==> src/rtl/mem_arbiter_if.sv <==
// Signal bundle for mem_arbiter: fetch port, data port, shared memory port and status.
// master = arbiter side, slave = requesters/memory side.
interface mem_arbiter_if;
  logic        if_req_i;
  logic [31:0] if_addr_i;
  logic        if_ack_o;
  logic [31:0] if_rdata_o;
  logic        dm_req_i;
  logic        dm_we_i;
  logic [31:0] dm_addr_i;
  logic [31:0] dm_wdata_i;
  logic        dm_ack_o;
  logic [31:0] dm_rdata_o;
  logic        mem_req_o;
  logic        mem_we_o;
  logic [31:0] mem_addr_o;
  logic [31:0] mem_wdata_o;
  logic [31:0] mem_rdata_i;
  logic        mem_ack_i;
  logic        stall_o;
  logic        err_o;

  modport master (
    input  if_req_i, if_addr_i, dm_req_i, dm_we_i, dm_addr_i, dm_wdata_i, mem_rdata_i,
           mem_ack_i,
    output if_ack_o, if_rdata_o, dm_ack_o, dm_rdata_o, mem_req_o, mem_we_o, mem_addr_o,
           mem_wdata_o, stall_o, err_o
  );

  modport slave (
    output if_req_i, if_addr_i, dm_req_i, dm_we_i, dm_addr_i, dm_wdata_i, mem_rdata_i,
           mem_ack_i,
    input  if_ack_o, if_rdata_o, dm_ack_o, dm_rdata_o, mem_req_o, mem_we_o, mem_addr_o,
           mem_wdata_o, stall_o, err_o
  );
endinterface

==> src/rtl/mem_arbiter.sv <==
// Arbitrates instruction-fetch and data-memory requests onto one single-port memory.
// Define MEM_ARB_TIMEOUT_EN to build in the BUSY watchdog and sticky err_o.
module mem_arbiter #(
  parameter int unsigned TIMEOUT = 255
) (
  input  logic          clk_i,
  input  logic          rst_n_i,
  mem_arbiter_if.master bus
);

  typedef enum logic [1:0] {StIdle, StBusyIf, StBusyDm, StResp} state_e;

  state_e      state_q;
  logic        last_dm_q;
  logic        mem_req_q;
  logic        mem_we_q;
  logic [31:0] mem_addr_q;
  logic [31:0] mem_wdata_q;
  logic        if_ack_q;
  logic        dm_ack_q;
  logic [31:0] if_rdata_q;
  logic [31:0] dm_rdata_q;

  logic        busy;
  logic        grant_dm;
  logic        timeout;
  logic [31:0] resp_data;

  assign busy      = (state_q == StBusyIf) || (state_q == StBusyDm);
  // DM wins unless IF is also waiting and DM had the previous grant.
  assign grant_dm  = bus.dm_req_i & ~(bus.if_req_i & last_dm_q);
  assign resp_data = bus.mem_ack_i ? bus.mem_rdata_i : 32'h0;

`ifdef MEM_ARB_TIMEOUT_EN
  localparam int unsigned CntW = ($clog2(TIMEOUT + 1) > 8) ? $clog2(TIMEOUT + 1) : 8;

  logic [CntW-1:0] wdog_q;
  logic            err_q;

  // Fires during the BUSY cycle that would bring the count to TIMEOUT.
  assign timeout = busy && (wdog_q == CntW'(TIMEOUT - 1));

  always_ff @(posedge clk_i or negedge rst_n_i) begin
    if (!rst_n_i) begin
      wdog_q <= '0;
      err_q  <= 1'b0;
    end else if (!busy) begin
      wdog_q <= '0;
    end else if (!bus.mem_ack_i) begin
      wdog_q <= wdog_q + CntW'(1);
      if (timeout) err_q <= 1'b1;
    end
  end

  assign bus.err_o = err_q;
`else
  assign timeout   = 1'b0;
  assign bus.err_o = 1'b0;
`endif

  always_ff @(posedge clk_i or negedge rst_n_i) begin
    if (!rst_n_i) begin
      state_q     <= StIdle;
      last_dm_q   <= 1'b0;
      mem_req_q   <= 1'b0;
      mem_we_q    <= 1'b0;
      mem_addr_q  <= 32'h0;
      mem_wdata_q <= 32'h0;
      if_ack_q    <= 1'b0;
      dm_ack_q    <= 1'b0;
      if_rdata_q  <= 32'h0;
      dm_rdata_q  <= 32'h0;
    end else begin
      if_ack_q <= 1'b0;
      dm_ack_q <= 1'b0;
      unique case (state_q)
        StIdle: begin
          if (grant_dm) begin
            state_q     <= StBusyDm;
            mem_req_q   <= 1'b1;
            mem_we_q    <= bus.dm_we_i;
            mem_addr_q  <= bus.dm_addr_i;
            mem_wdata_q <= bus.dm_wdata_i;
          end else if (bus.if_req_i) begin
            state_q     <= StBusyIf;
            mem_req_q   <= 1'b1;
            mem_we_q    <= 1'b0;
            mem_addr_q  <= bus.if_addr_i;
            mem_wdata_q <= 32'h0;
          end
        end
        StBusyIf, StBusyDm: begin
          if (bus.mem_ack_i || timeout) begin
            state_q   <= StResp;
            mem_req_q <= 1'b0;
            last_dm_q <= (state_q == StBusyDm);
            if (state_q == StBusyDm) begin
              dm_ack_q   <= 1'b1;
              dm_rdata_q <= resp_data;
            end else begin
              if_ack_q   <= 1'b1;
              if_rdata_q <= resp_data;
            end
          end
        end
        StResp:  state_q <= StIdle;
        default: state_q <= StIdle;
      endcase
    end
  end

  assign bus.mem_req_o   = mem_req_q;
  assign bus.mem_we_o    = mem_we_q;
  assign bus.mem_addr_o  = mem_addr_q;
  assign bus.mem_wdata_o = mem_wdata_q;
  assign bus.if_ack_o    = if_ack_q;
  assign bus.dm_ack_o    = dm_ack_q;
  assign bus.if_rdata_o  = if_rdata_q;
  assign bus.dm_rdata_o  = dm_rdata_q;
  // Gated by reset so every output reads 0 while reset is held.
  assign bus.stall_o = rst_n_i & ((bus.if_req_i & ~if_ack_q) | (bus.dm_req_i & ~dm_ack_q));

endmodule

==> src/flat_wrapper.sv <==
// flat-port wrapper written by rule: the top's interface ports become plain ports
module mem_arbiter_flat 
#(
  parameter int unsigned TIMEOUT = 255
)
  (clk_i, rst_n_i, bus_if_req_i, bus_if_addr_i, bus_dm_req_i, bus_dm_we_i, bus_dm_addr_i, bus_dm_wdata_i, bus_mem_rdata_i, bus_mem_ack_i, bus_if_ack_o, bus_if_rdata_o, bus_dm_ack_o, bus_dm_rdata_o, bus_mem_req_o, bus_mem_we_o, bus_mem_addr_o, bus_mem_wdata_o, bus_stall_o, bus_err_o);
  mem_arbiter_if bus_i ();
  input  logic clk_i;
  input  logic rst_n_i;
  input wire logic [$bits(bus_i.if_req_i)-1:0] bus_if_req_i;
  input wire logic [$bits(bus_i.if_addr_i)-1:0] bus_if_addr_i;
  input wire logic [$bits(bus_i.dm_req_i)-1:0] bus_dm_req_i;
  input wire logic [$bits(bus_i.dm_we_i)-1:0] bus_dm_we_i;
  input wire logic [$bits(bus_i.dm_addr_i)-1:0] bus_dm_addr_i;
  input wire logic [$bits(bus_i.dm_wdata_i)-1:0] bus_dm_wdata_i;
  input wire logic [$bits(bus_i.mem_rdata_i)-1:0] bus_mem_rdata_i;
  input wire logic [$bits(bus_i.mem_ack_i)-1:0] bus_mem_ack_i;
  output wire logic [$bits(bus_i.if_ack_o)-1:0] bus_if_ack_o;
  output wire logic [$bits(bus_i.if_rdata_o)-1:0] bus_if_rdata_o;
  output wire logic [$bits(bus_i.dm_ack_o)-1:0] bus_dm_ack_o;
  output wire logic [$bits(bus_i.dm_rdata_o)-1:0] bus_dm_rdata_o;
  output wire logic [$bits(bus_i.mem_req_o)-1:0] bus_mem_req_o;
  output wire logic [$bits(bus_i.mem_we_o)-1:0] bus_mem_we_o;
  output wire logic [$bits(bus_i.mem_addr_o)-1:0] bus_mem_addr_o;
  output wire logic [$bits(bus_i.mem_wdata_o)-1:0] bus_mem_wdata_o;
  output wire logic [$bits(bus_i.stall_o)-1:0] bus_stall_o;
  output wire logic [$bits(bus_i.err_o)-1:0] bus_err_o;
  assign bus_i.if_req_i = bus_if_req_i;
  assign bus_i.if_addr_i = bus_if_addr_i;
  assign bus_i.dm_req_i = bus_dm_req_i;
  assign bus_i.dm_we_i = bus_dm_we_i;
  assign bus_i.dm_addr_i = bus_dm_addr_i;
  assign bus_i.dm_wdata_i = bus_dm_wdata_i;
  assign bus_i.mem_rdata_i = bus_mem_rdata_i;
  assign bus_i.mem_ack_i = bus_mem_ack_i;
  assign bus_if_ack_o = bus_i.if_ack_o;
  assign bus_if_rdata_o = bus_i.if_rdata_o;
  assign bus_dm_ack_o = bus_i.dm_ack_o;
  assign bus_dm_rdata_o = bus_i.dm_rdata_o;
  assign bus_mem_req_o = bus_i.mem_req_o;
  assign bus_mem_we_o = bus_i.mem_we_o;
  assign bus_mem_addr_o = bus_i.mem_addr_o;
  assign bus_mem_wdata_o = bus_i.mem_wdata_o;
  assign bus_stall_o = bus_i.stall_o;
  assign bus_err_o = bus_i.err_o;
  mem_arbiter #(.TIMEOUT(TIMEOUT)) u_core (.clk_i(clk_i), .rst_n_i(rst_n_i), .bus(bus_i));
endmodule
==> config.mk <==
export PLATFORM = asap7
export DESIGN_NAME = mem_arbiter_flat
export DESIGN_NICKNAME = d
export VERILOG_FILES = /design/src/rtl/mem_arbiter_if.sv /design/src/rtl/mem_arbiter.sv /design/src/flat_wrapper.sv
export SDC_FILE = /design/constraint.sdc
export NUM_CORES = 1
export LEC_CHECK = 0
export BUFFER_PORTS_ARGS = -buffer_cell BUFx2_ASAP7_75t_R
export CELL_PAD_IN_SITES_DETAIL_PLACEMENT = 1
export CELL_PAD_IN_SITES_GLOBAL_PLACEMENT = 1
export CORE_AREA = 1 1 19 13.9
export CORNER = TC
export CTS_BUF_LIST = BUFx2_ASAP7_75t_R BUFx4_ASAP7_75t_R BUFx8_ASAP7_75t_R
export DETAILED_ROUTE_END_ITERATION = 7
export DIE_AREA = 0 0 20 14.9
export PLACE_DENSITY = 0.79
export SLEW_MARGIN = 40
export SYNTH_ARGS = -nofsm -noshare
export SYNTH_HDL_FRONTEND = slang
export SYNTH_SLANG_ARGS = --single-unit
==> constraint.sdc <==
# times in ps, capacitances in fF
create_clock -name clk_i -period 340 [get_ports clk_i]
set_clock_uncertainty 15 [all_clocks]
set_input_delay 0 -clock clk_i [delete_from_list [all_inputs] [get_ports clk_i]]
set_output_delay 0 -clock clk_i [all_outputs]
set_load 2 [all_outputs]
==> results of run 1 <==
## per-stage QoR
step	utilization	cell area, sq um
2_1_floorplan	-	95.5
3_3_place_gp	0.509	116
3_5_place_dp	0.509	116
4_1_cts	0.598	136
5_1_grt	0.686	156
6_report	0.686	156
## critical path: cells and delay by family, from the launching register on
kind,cells,cell delay [ps]
buffers and inverters,5,130
AND/OR/NAND/NOR,1,44
AO/OA/AOI/OAI,2,37
flip-flops,1,74
## cell usage in the layout, fill, tap and decap left out, types with 3 or more instances in the layout
| cell | synthesis | routed |
|---|---|---|
| INVx4 | 1 | 3 |
| INVx3 | 0 | 4 |
| INVx2 | 1 | 3 |
| BUFx8 | 0 | 17 |
| INVx6 | 0 | 3 |
| INVx1 | 135 | 134 |
| DFFASRHQNx1 | 135 | 135 |
| BUFx2 | 17 | 745 |
| AO21x2 | 12 | 12 |
| BUFx6f | 3 | 3 |
| AO21x1 | 52 | 52 |
| AND2x2 | 33 | 33 |
| TIEHIx1 | 1 | 135 |
| AO22x1 | 5 | 5 |
| NOR2x1 | 33 | 33 |
| BUFx3 | 12 | 5 |
| AOI21x1 | 32 | 32 |
| AO22x2 | 29 | 29 |
| NAND2x1 | 33 | 33 |
| AOI22x1 | 32 | 32 |
## path summary, 6_finish.rpt
check / end / depth (start not counted) / from / slack (ps)
worst min-delay path: u_core.bus.mem_addr_o[0]$_DFFE_PN0P_ / 3 / bus_dm_addr_i[0] / -68
worst max-delay path: u_core.bus.mem_addr_o[6]$_DFFE_PN0P_ / 8 / u_core.state_q[0]$_DFFE_PN0P_ / -3
max in group asynchronous: u_core.bus.mem_addr_o[21]$_DFFE_PN0P_ / 6 / rst_n_i / 167
worst max register to register: u_core.bus.mem_addr_o[6]$_DFFE_PN0P_ / 8 / u_core.state_q[0]$_DFFE_PN0P_ / -3
min in group asynchronous: u_core.bus.dm_rdata_o[4]$_DFFE_PN0P_ / 5 / rst_n_i / 1
worst min register to register: u_core.bus.mem_addr_o[0]$_DFFE_PN0P_ / 1 / u_core.bus.mem_addr_o[0]$_DFFE_PN0P_ / 42
## area by class of cell
type                       count  area share
clock buffer                  18      0.0197
clock inverter                13     0.00915
inverter                     137      0.0389
multi-input combinational    273       0.186
sequential                   135       0.328
tap                           94      0.0176
tie                          136      0.0381
timing repair buffer         758       0.363
## power by group through the flow
| stage | combinational [uW] | sequential, uW | clock, uW |
|---|---|---|---|
| after floorplan | 762 | 900 | 0 |
| after global placement | 1090 | 912 | 0 |
| after detailed placement | 1100 | 915 | 0 |
| after CTS | 1270 | 906 | 399 |
| after global routing | 1550 | 942 | 419 |
| final | 1500 | 935 | 408 |
## cell usage after synthesis (all sizes together), types with 3 or more instances
master,count,share of area
AND2,33,0.032
INV,137,0.068
AO22,34,0.055
NOR2,34,0.034
DFFASRHQN,135,0.57
AO21,64,0.064
AOI22,32,0.052
BUF,37,0.037
AOI21,32,0.042
NAND2,33,0.032
OR3,3,0.0029
## sequential cells by signal, indices dropped and copies added, names as in the netlist
register                flops
u_core.bus.dm_rdata_o      32
u_core.bus.if_rdata_o      32
u_core.bus.mem_addr_o      32
u_core.bus.mem_wdata_o     32
u_core.state_q              2
u_core.bus.dm_ack_o         1
u_core.bus.if_ack_o         1
u_core.bus.mem_req_o        1
u_core.bus.mem_we_o         1
u_core.last_dm_q            1
## cells by family after synthesis
group | after synthesis
compound gates | 167
buf+inv | 174
flops | 135
other cells | 2
simple gates | 106
## routing by layer
layer / track usage / up-vias / wire length (um)
M1: - / 3436 / -
M2: 0.258 / 5490 / 1280
M3: 0.236 / 1001 / 2090
M4: 0.0608 / 179 / 565
M5: 0.0373 / 2 / 176
M6: 0 / 0 / 0
M7: 0 / - / 0
## repair_timing
action / in CTS / in global routing
setup buffers: 0 / 1
endpoints found under the hold margin: 268 / 134
gates resized for setup: 0 / 2
hold buffers: 218 / 262
endpoints found under the setup margin: 0 / 7
==> flow_summary.json, run 1 <==
{
  "grt_max_degree": 100,
  "routed_wl_um": 4110,
  "cts_buffers": 17,
  "status": "finished, violations left",
  "fin_ws_ps": -2.91,
  "rows": 47,
  "grt_pass1_wl_um": 4510,
  "max_clock_freq_mhz": 2920,
  "drt_iter0_markers": 205,
  "fillers": 1990,
  "tritoncts": "done",
  "yosys.area_share.simple": 0.104,
  "p_clk_frac": 0.144,
  "synth.distinct_cells": 26,
  "clkLatencyLatePin_ps": 80,
  "route.vias.total": 10100,
  "ys.warnings.count": 1,
  "place.gp.congestion": 0.561,
  "finalSetupTns_ps": -4.02,
  "die_width_um": 20,
  "cp_cell_sequence": "INVx2 > OR3x2 > BUFx24 > BUFx24 > AOI21x1 > BUFx2 > AOI22x1 > BUFx2",
  "crit_path_end_kind": "flip-flop",
  "post_drt_via_cell_ratio": 6.46,
  "synth_ff_type": "DFFASRHQNx1",
  "clockBufferDepth": 2,
  "nNetsFinal": 1592,
  "slew_violations": 0,
  "crit_type": "flip-flop to flip-flop",
  "cap_violations": 0,
  "avgRoutedWirePerCell_um": 2.63,
  "drt_first_pass_iters": 4,
  "worst_path_largest_cell_delay_ps": 74,
  "drive_above_1_share": 0.593,
  "timing.hold.ws_ps": -68.4,
  "irDropWorstVdd_v": 0.00473,
  "placed_cells": 1050,
  "root_buffer": "BUFx4",
  "cts.sinks": 135,
  "post-dp-hpwl_um": 1720,
  "first_global_vias": 7933,
  "yosysSeqAreaShare": 0.571,
  "synth_area_sq_um": 89.6,
  "synth_comb_area_leader": "compound AO/OA/AOI/OAI gates",
  "antenna_left": 0,
  "finalCritPeriodShare": 1.01,
  "synth_compound_area_frac": 0.219,
  "finalPower_uw": 2840,
  "max_slew_margin": 0.454,
  "critPathRequiredTime_ps": 399,
  "grt_overflow_total": 0,
  "crit_slowest_cell": "DFFASRHQNx1",
  "fin_crit_ps": 343,
  "worst_slew_pin_slew_ps": 175,
  "core_sq_um": 228,
  "async_flop_share": 1.00,
  "arrival_ps": 402,
  "die_h_um": 14.9,
  "synth_seq_cells": 135,
  "switching_share": 0.399,
  "layout.cells.non_filler": 1564,
  "synth_xor_area_frac": 0,
  "power_density_mw_per_mm2": 18200,
  "path_max_fanout": 40,
  "total_leakage_power_uw": 0.115,
  "synth_area_per_cell_sq_um": 0.153,
  "seqPwrFrac": 0.329,
  "num_antenna_cells": 0,
  "start_util": 0.394,
  "synth_adder_area_share": 0,
  "area_delta_synth_final_pct": 74.2,
  "violations": "hold timing, setup timing",
  "hold_viol_final": 30,
  "die_area_sq_um": 298,
  "register_area_sq_um": 51.2,
  "dp_slack_ps": 65.8,
  "setup_violations": 2,
  "path_clk_slew_ps": 18,
  "p_int_uw": 1710,
  "hold_path_class": "input pin to flip-flop",
  "cts_htree_levels": 4,
  "combPwrFrac": 0.527,
  "drc": 0,
  "track_usage": 0.120,
  "io_pins": 268,
  "cp-start-kind": "flip-flop",
  "io_buffers": 266,
  "netlist_instances": 584,
  "multi_input_area_sq_um": 29.0,
  "p_switching_uw": 1130
}
No activity file was read; power rests on OpenSTA's default activity.
==> inputs of run 2 (changes only) <==
--- a/config.mk
+++ b/config.mk
@@ -5,7 +5,7 @@
 export SDC_FILE = /design/constraint.sdc
 export NUM_CORES = 1
 export LEC_CHECK = 0
-export BUFFER_PORTS_ARGS = -buffer_cell BUFx2_ASAP7_75t_R
+export BUFFER_PORTS_ARGS = -buffer_cell BUFx3_ASAP7_75t_R
 export CELL_PAD_IN_SITES_DETAIL_PLACEMENT = 1
 export CELL_PAD_IN_SITES_GLOBAL_PLACEMENT = 1
 export CORE_AREA = 1 1 19 13.9
==> run 2 against run 1 <==
Effect of this change: the run still ends with hold timing, setup timing unresolved; register-to-register slack worse by 54 ps; total power rose by 2.0%; largest power group unchanged; sequential power decreased by 0.5%; first-iteration DRC count up 7.8%; fmax is 14% lower; setup slack lost 54 ps; routed wire length is 1.4% lower; non-clock buffer count fell by 3; sequential cell count stayed put; critical endpoint unchanged.
==> flow_summary.json, run 2 (synthesis gave the netlist of run 1 again) <==
{
  "clkLatencyLatePin_ps": 78,
  "mostFrequentLayoutCells": "482 x BUFx2, 268 x BUFx3, 135 x INVx1, 135 x DFFASRHQNx1, 135 x TIEHIx1",
  "track_usage": 0.117,
  "crit_path_end_kind": "flip-flop",
  "drt_iter0_markers": 221,
  "irDropWorstVdd_v": 0.00726,
  "grt_pass1_wl_um": 4390,
  "hold_end": "u_core.bus.mem_addr_o[19]$_DFFE_PN0P_",
  "final_core_util": 0.704,
  "cap_violations": 0,
  "rows": 47,
  "violations": "hold timing, setup timing",
  "grt_overflow_total": 0,
  "post-dp-hpwl_um": 1680,
  "drc": 0,
  "max_slew_margin": 0.103,
  "num_antenna_cells": 0,
  "ff2ff_path_depth": 7,
  "timing.rr.end": "u_core.bus.mem_addr_o[6]$_DFFE_PN0P_",
  "antenna_left": 0,
  "min_path_cells": 3,
  "status": "finished, violations left",
  "clockBufferDepth": 2,
  "die_area_sq_um": 298,
  "path_max_fanout": 99,
  "drive_above_1_share": 0.591,
  "r2r_slack_ps": -57,
  "post_drt_via_cell_ratio": 6.37,
  "drt_first_pass_iters": 4,
  "tritoncts": "done",
  "place.gp.congestion": 0.557,
  "avgRoutedWirePerCell_um": 2.59,
  "start_util": 0.394,
  "finalCritPeriodShare": 1.17,
  "reg2reg_from": "u_core.state_q[1]$_DFFE_PN0P_",
  "crit_type": "flip-flop to flip-flop",
  "path_clk_slew_ps": 18,
  "first_global_vias": 7847,
  "layout.cells.non_filler": 1562,
  "root_buffer": "BUFx4",
  "cp-start-kind": "flip-flop",
  "final_common_cell": "BUFx2",
  "fin_ws_ps": -57.4,
  "io_pins": 268,
  "setup_violations": 24,
  "cts_buffers": 17,
  "worst_slew_pin_slew_ps": 287,
  "area_delta_synth_final_pct": 78.7,
  "die_h_um": 14.9,
  "routed_wl_um": 4050,
  "critPathRequiredTime_ps": 385,
  "power_density_mw_per_mm2": 18100,
  "slew_violations": 0,
  "hold_path_class": "input pin to flip-flop",
  "grt_max_degree": 100,
  "cts_htree_levels": 4,
  "fin_crit_ps": 397,
  "die_width_um": 20,
  "max_clock_freq_mhz": 2520,
  "placed_cells": 1050,
  "arrival_ps": 443,
  "nNetsFinal": 1589,
  "hold_viol_final": 30,
  "hp-start": "bus_dm_addr_i[19]",
  "total_leakage_power_uw": 0.123,
  "core_sq_um": 228,
  "route.vias.total": 9957,
  "io_buffers": 266,
  "cts.sinks": 135,
  "timing.hold.ws_ps": -71.8
}
[run 2: changes by cell type in the layout (fill, tap and decap cells not counted), sizes merged]
| cell | before | now |
|---|---|---|
| CKINVDC | 1 | 6 |
| BUF | 776 | 774 |
| INV | 149 | 144 |
[run 2: report_power, final]
part	switching [uW]	internal (uW)	total [uW]
Sequential	149	781	930
Clock	219	194	413
Combinational	759	793	1550
Total	1130	1770	2900
[run 2: worst max path at each step]
stage | slack (ps) | start | to | depth (start not counted)
floorplan | 96 | u_core.state_q[0]$_DFFE_PN0P_ | u_core.bus.mem_addr_o[22]$_DFFE_PN0P_ | 6
global placement | 56 | u_core.state_q[0]$_DFFE_PN0P_ | u_core.state_q[0]$_DFFE_PN0P_ | 5
detailed placement | 53 | u_core.state_q[0]$_DFFE_PN0P_ | u_core.state_q[0]$_DFFE_PN0P_ | 5
CTS | 42 | u_core.state_q[0]$_DFFE_PN0P_ | u_core.bus.mem_addr_o[14]$_DFFE_PN0P_ | 6
global route | -41 | u_core.state_q[1]$_DFFE_PN0P_ | u_core.bus.mem_addr_o[16]$_DFFE_PN0P_ | 7
finish | -57 | u_core.state_q[1]$_DFFE_PN0P_ | u_core.bus.mem_addr_o[6]$_DFFE_PN0P_ | 7
[run 2: critical path, cell delays in order, from the launching register on]
cell and delay, ps:
DFFASRHQNx1 68, INVx1 26, OR3x1 32, BUFx10 44, AOI21x1 31, BUFx2 31, AOI22x1 15, BUFx2 29
[run 2: per-stage QoR]
stage / setup WS (ps) / area (sq um) / setup TNS, ps / total power, uW
2_1_floorplan: 95.7 / 95.5 / 0 / 1660
3_3_place_gp: 55.5 / 119 / 0 / 2090
3_5_place_dp: 52.6 / 119 / 0 / 2110
4_1_cts: 42.0 / 141 / 0 / 2680
5_1_grt: -41.4 / 160 / -410 / 2970
6_report: -57.4 / 160 / -663 / 2900
[run 2: layer usage]
metal | wire length, um | global-route usage | part of all wire
M7 | 0 | 0 | 0
M6 | 0 | 0 | 0
M2 | 1270 | 0.251 | 0.31
M3 | 2100 | 0.221 | 0.52
M5 | 149 | 0.0418 | 0.037
M4 | 530 | 0.0613 | 0.13
[run 2: area by class of cell]
cell class              instances  area (sq um)
well taps                      94          2.74
clock inverters                13          2.64
tie cells                     136          5.95
clock buffers                  19          3.05
fillers                      1948          67.4
multi-input cells             273          29.0
flip-flops and latches        135          51.2
inverters                     137          6.05
repair buffers                755          59.5
[run 2: what timing repair did]
action / 4_1_cts / 5_1_grt
setup endpoints to repair: 0 / 0
hold endpoints to repair: 269 / 134
hold buffers: 217 / 263
setup buffers: 0 / 0
gates resized for setup: 0 / 0
==> inputs of run 3 (changes only) <==
--- a/config.mk
+++ b/config.mk
@@ -8,12 +8,14 @@
 export BUFFER_PORTS_ARGS = -buffer_cell BUFx3_ASAP7_75t_R
 export CELL_PAD_IN_SITES_DETAIL_PLACEMENT = 1
 export CELL_PAD_IN_SITES_GLOBAL_PLACEMENT = 1
-export CORE_AREA = 1 1 19 13.9
+export CORE_AREA = 1 1 18.4 13.4
 export CORNER = TC
 export CTS_BUF_LIST = BUFx2_ASAP7_75t_R BUFx4_ASAP7_75t_R BUFx8_ASAP7_75t_R
+export CTS_CLUSTER_SIZE = 40
 export DETAILED_ROUTE_END_ITERATION = 7
-export DIE_AREA = 0 0 20 14.9
-export PLACE_DENSITY = 0.79
+export DIE_AREA = 0 0 19.4 14.4
+export MAX_ROUTING_LAYER = M5
+export PLACE_DENSITY = 0.84
 export SLEW_MARGIN = 40
 export SYNTH_ARGS = -nofsm -noshare
 export SYNTH_HDL_FRONTEND = slang
==> constraint.sdc (replaced) <==
# times in ps, capacitances in fF
create_clock -name clk_i -period 500 [get_ports clk_i]
set_clock_uncertainty 15 [all_clocks]
set_input_delay 0 -clock clk_i [delete_from_list [all_inputs] [get_ports clk_i]]
set_output_delay 0 -clock clk_i [all_outputs]
set_load 2 [all_outputs]
==> run 3 against run 2 <==
Effect of this change: the flow now stops in 5_1_grt; synthesized area did not move; synthesized cell count stayed put.
==> flow_summary.json, run 3 <==
{
  "synth_top_area_cell": "DFFASRHQNx1",
  "ctsResizeCount": 0,
  "rows": 45,
  "cts.sinks": 135,
  "synth_area_sq_um": 89.6,
  "ys.warnings.count": 1,
  "netlist_instances": 584,
  "yosysTopAreaCellShare": 0.571,
  "synth.distinct_cells": 26,
  "io_pins": 268,
  "haltStage": "5_1_grt",
  "root_buffer": "BUFx4",
  "synth_area_per_cell_sq_um": 0.153,
  "die_width_um": 19.4,
  "run.stop_error": "[ERROR DPL-0033] detailed placement checks failed during check placement.",
  "grt_max_degree": 110,
  "clockBufferDepth": 2,
  "synth_ff_type": "DFFASRHQNx1",
  "postCtsSetupBuffers": 0,
  "yosysSeqAreaShare": 0.571,
  "synth_area_leaders": "DFFASRHQNx1 57%, INVx1 6.6%, AOI22x1 5.2%, AO21x1 5.1%, AO22x2 4.7%",
  "io_buffers": 266,
  "synthTopCellsByCount": "135 x DFFASRHQNx1, 135 x INVx1, 52 x AO21x1",
  "cts_htree_levels": 4,
  "place.gp.congestion": 0.590,
  "start_util": 0.425,
  "post-dp-hpwl_um": 1680,
  "cts_buffers": 17,
  "ctsHoldBuffers": 216,
  "status": "did not finish",
  "dp_slack_ps": 190,
  "async_flop_share": 1.00,
  "die_h_um": 14.4,
  "synth_seq_cells": 135
}
run 3: kinds of logic after synthesis:
group                  synth area share
buffers and inverters             0.104
AO/OA/AOI/OAI                     0.219
flip-flops                        0.571
AND/OR/NAND/NOR                   0.104
other                          0.000976
run 3: metrics by stage:
| stage | area (sq um) | cells |
|---|---|---|
| after floorplan | 95.5 | 718 |
| after global placement | 119 | 1042 |
| after detailed placement | 119 | 1042 |
| after CTS | 139 | 1289 |
==> inputs of run 4 (changes only) <==
==> config.mk (replaced) <==
export PLATFORM = asap7
export DESIGN_NAME = mem_arbiter_flat
export DESIGN_NICKNAME = d
export VERILOG_FILES = /design/src/rtl/mem_arbiter_if.sv /design/src/rtl/mem_arbiter.sv /design/src/flat_wrapper.sv
export SDC_FILE = /design/constraint.sdc
export NUM_CORES = 1
export LEC_CHECK = 0
export BUFFER_PORTS_ARGS = -buffer_cell BUFx3_ASAP7_75t_R
export CORE_AREA = 1 1 17.1 17.3
export CORNER = TC
export DETAILED_ROUTE_END_ITERATION = 7
export DIE_AREA = 0 0 18.1 18.3
export PLACE_DENSITY_LB_ADDON = 0.15
export SLEW_MARGIN = 40
export SYNTH_ARGS = -nofsm -noshare
export SYNTH_HDL_FRONTEND = slang
export SYNTH_SLANG_ARGS = --single-unit
==> run 4 against run 3 <==
Effect of this change: the flow now finishes, with violations (hold timing).
==> flow_summary.json, run 4 (synthesis gave the netlist of run 1 again) <==
{
  "status": "finished, violations left",
  "violations": "hold timing",
  "final_common_cell": "BUFx2",
  "arrival_ps": 440,
  "setup_violations": 0,
  "drt-m2-wl_um": 877,
  "grt_pass1_wl_um": 3670,
  "routed_wl_um": 2640,
  "total_leakage_power_uw": 0.128,
  "wl_m3_um": 1360,
  "drc": 0,
  "drt_first_pass_iters": 4,
  "reg2reg_from": "u_core.state_q[1]$_DFFE_PN0P_",
  "hp-start": "bus_dm_addr_i[5]",
  "die_h_um": 18.3,
  "start_util": 0.345,
  "die_width_um": 18.1,
  "path_clk_slew_ps": 17,
  "timing.rr.end": "u_core.bus.mem_addr_o[12]$_DFFE_PN0P_",
  "drive_above_1_share": 0.595,
  "hold_end": "u_core.bus.mem_addr_o[5]$_DFFE_PN0P_",
  "die_area_sq_um": 331,
  "hold_viol_final": 48,
  "ff2ff_path_depth": 10,
  "slew_violations": 0,
  "min_path_cells": 4,
  "timing.hold.ws_ps": -61.1,
  "core_sq_um": 260,
  "crit_path_end_kind": "flip-flop",
  "fin_crit_ps": 388,
  "place.gp.congestion": 0.545,
  "grt_max_degree": 71,
  "fillers": 1355,
  "io_pins": 268,
  "finalCritPeriodShare": 0.776,
  "r2r_slack_ps": 112,
  "track_usage": 0.0859,
  "ctsResizeCount": 0,
  "finalSetupTns_ps": 0,
  "route.m4.wl_um": 222,
  "nNetsFinal": 1602,
  "critPathRequiredTime_ps": 551,
  "power_density_mw_per_mm2": 12200,
  "clockBufferDepth": 2,
  "cap_violations": 0,
  "cts_buffers": 17,
  "irDropWorstVdd_v": 0.00552,
  "rsz0062_at_grt": "no",
  "first_global_vias": 7541,
  "io_buffers": 266,
  "grt_overflow_total": 0,
  "antenna_left": 0,
  "cts_htree_levels": 4,
  "area_delta_synth_final_pct": 82.8,
  "clkLatencyLatePin_ps": 84,
  "drt_iter0_markers": 98,
  "path_max_fanout": 42,
  "worst_slew_pin_slew_ps": 145,
  "mostFrequentLayoutCells": "491 x BUFx2, 267 x BUFx3, 135 x INVx1, 135 x DFFASRHQNx1, 135 x TIEHIx1",
  "max_clock_freq_mhz": 2580,
  "max_slew_margin": 0.548,
  "cp-start-kind": "flip-flop",
  "post_drt_via_cell_ratio": 5.47,
  "avgRoutedWirePerCell_um": 1.65,
  "root_buffer": "BUFx4",
  "cts.sinks": 135,
  "post-dp-hpwl_um": 1570,
  "num_antenna_cells": 0,
  "route.vias.total": 8758,
  "hold_path_class": "input pin to flip-flop",
  "crit_type": "flip-flop to flip-flop",
  "tritoncts": "done",
  "rows": 60
}
-- run 4: area by class of cell --
type | count | area, sq um | area share
timing repair buffer | 768 | 61.6 | 0.376
tie | 136 | 5.95 | 0.0363
tap | 120 | 3.50 | 0.0214
multi-input combinational | 273 | 29.0 | 0.177
clock buffer | 19 | 3.78 | 0.0231
sequential | 135 | 51.2 | 0.312
clock inverter | 13 | 2.76 | 0.0168
inverter | 137 | 6.05 | 0.0369
-- run 4: worst max-delay path, cell delays in order, from the launching register on --
cell and delay (ps):
DFFASRHQNx1 65, INVx1 24, OR3x1 30, BUFx6f 37
BUFx24 44, BUFx16f 38, AOI21x1 14, BUFx2 22
AOI22x1 13, BUFx2 21, BUFx2 16
-- run 4: metal layers --
| metal | global-route usage | share of wire |
|---|---|---|
| M6 | 0 | 0 |
| M3 | 0.170 | 0.52 |
| M7 | 0 | 0 |
| M5 | 0.0491 | 0.067 |
| M4 | 0.0353 | 0.084 |
| M2 | 0.170 | 0.33 |
-- run 4: power by group --
part	leakage [uW]	switching, uW	internal (uW)
registers	0.0230	84.1	532
logic	0.0971	467	579
clock network	0.00761	159	175
total	0.128	710	1290
-- run 4: stage by stage --
step           std cells  worst slack [ps]  area [sq um]  utilization  power (uW)
2_1_floorplan        718               256          95.5            -        1130
3_3_place_gp        1072               187           120        0.460        1430
3_5_place_dp        1074               167           120        0.463        1440
4_1_cts             1329               154           143        0.551        1890
5_1_grt             1601               101           164        0.630        2070
6_report            1601               112           164        0.630        2000
-- run 4: worst max path at each step --
stage / end / depth (start not counted) / slack [ps] / start
global placement: u_core.bus.mem_addr_o[4]$_DFFE_PN0P_ / 5 / 187 / u_core.state_q[1]$_DFFE_PN0P_
floorplan: u_core.bus.mem_addr_o[22]$_DFFE_PN0P_ / 6 / 256 / u_core.state_q[0]$_DFFE_PN0P_
global route: u_core.bus.mem_addr_o[12]$_DFFE_PN0P_ / 10 / 101 / u_core.state_q[1]$_DFFE_PN0P_
detailed placement: u_core.bus.mem_addr_o[4]$_DFFE_PN0P_ / 7 / 167 / u_core.state_q[1]$_DFFE_PN0P_
finish: u_core.bus.mem_addr_o[12]$_DFFE_PN0P_ / 10 / 112 / u_core.state_q[1]$_DFFE_PN0P_
CTS: u_core.bus.mem_addr_o[11]$_DFFE_PN0P_ / 8 / 154 / u_core.state_q[1]$_DFFE_PN0P_
-- run 4: timing repair --
item / in CTS / in global routing
endpoints found under the hold margin: 202 / 269
hold buffers: 223 / 268
setup buffers: 0 / 0
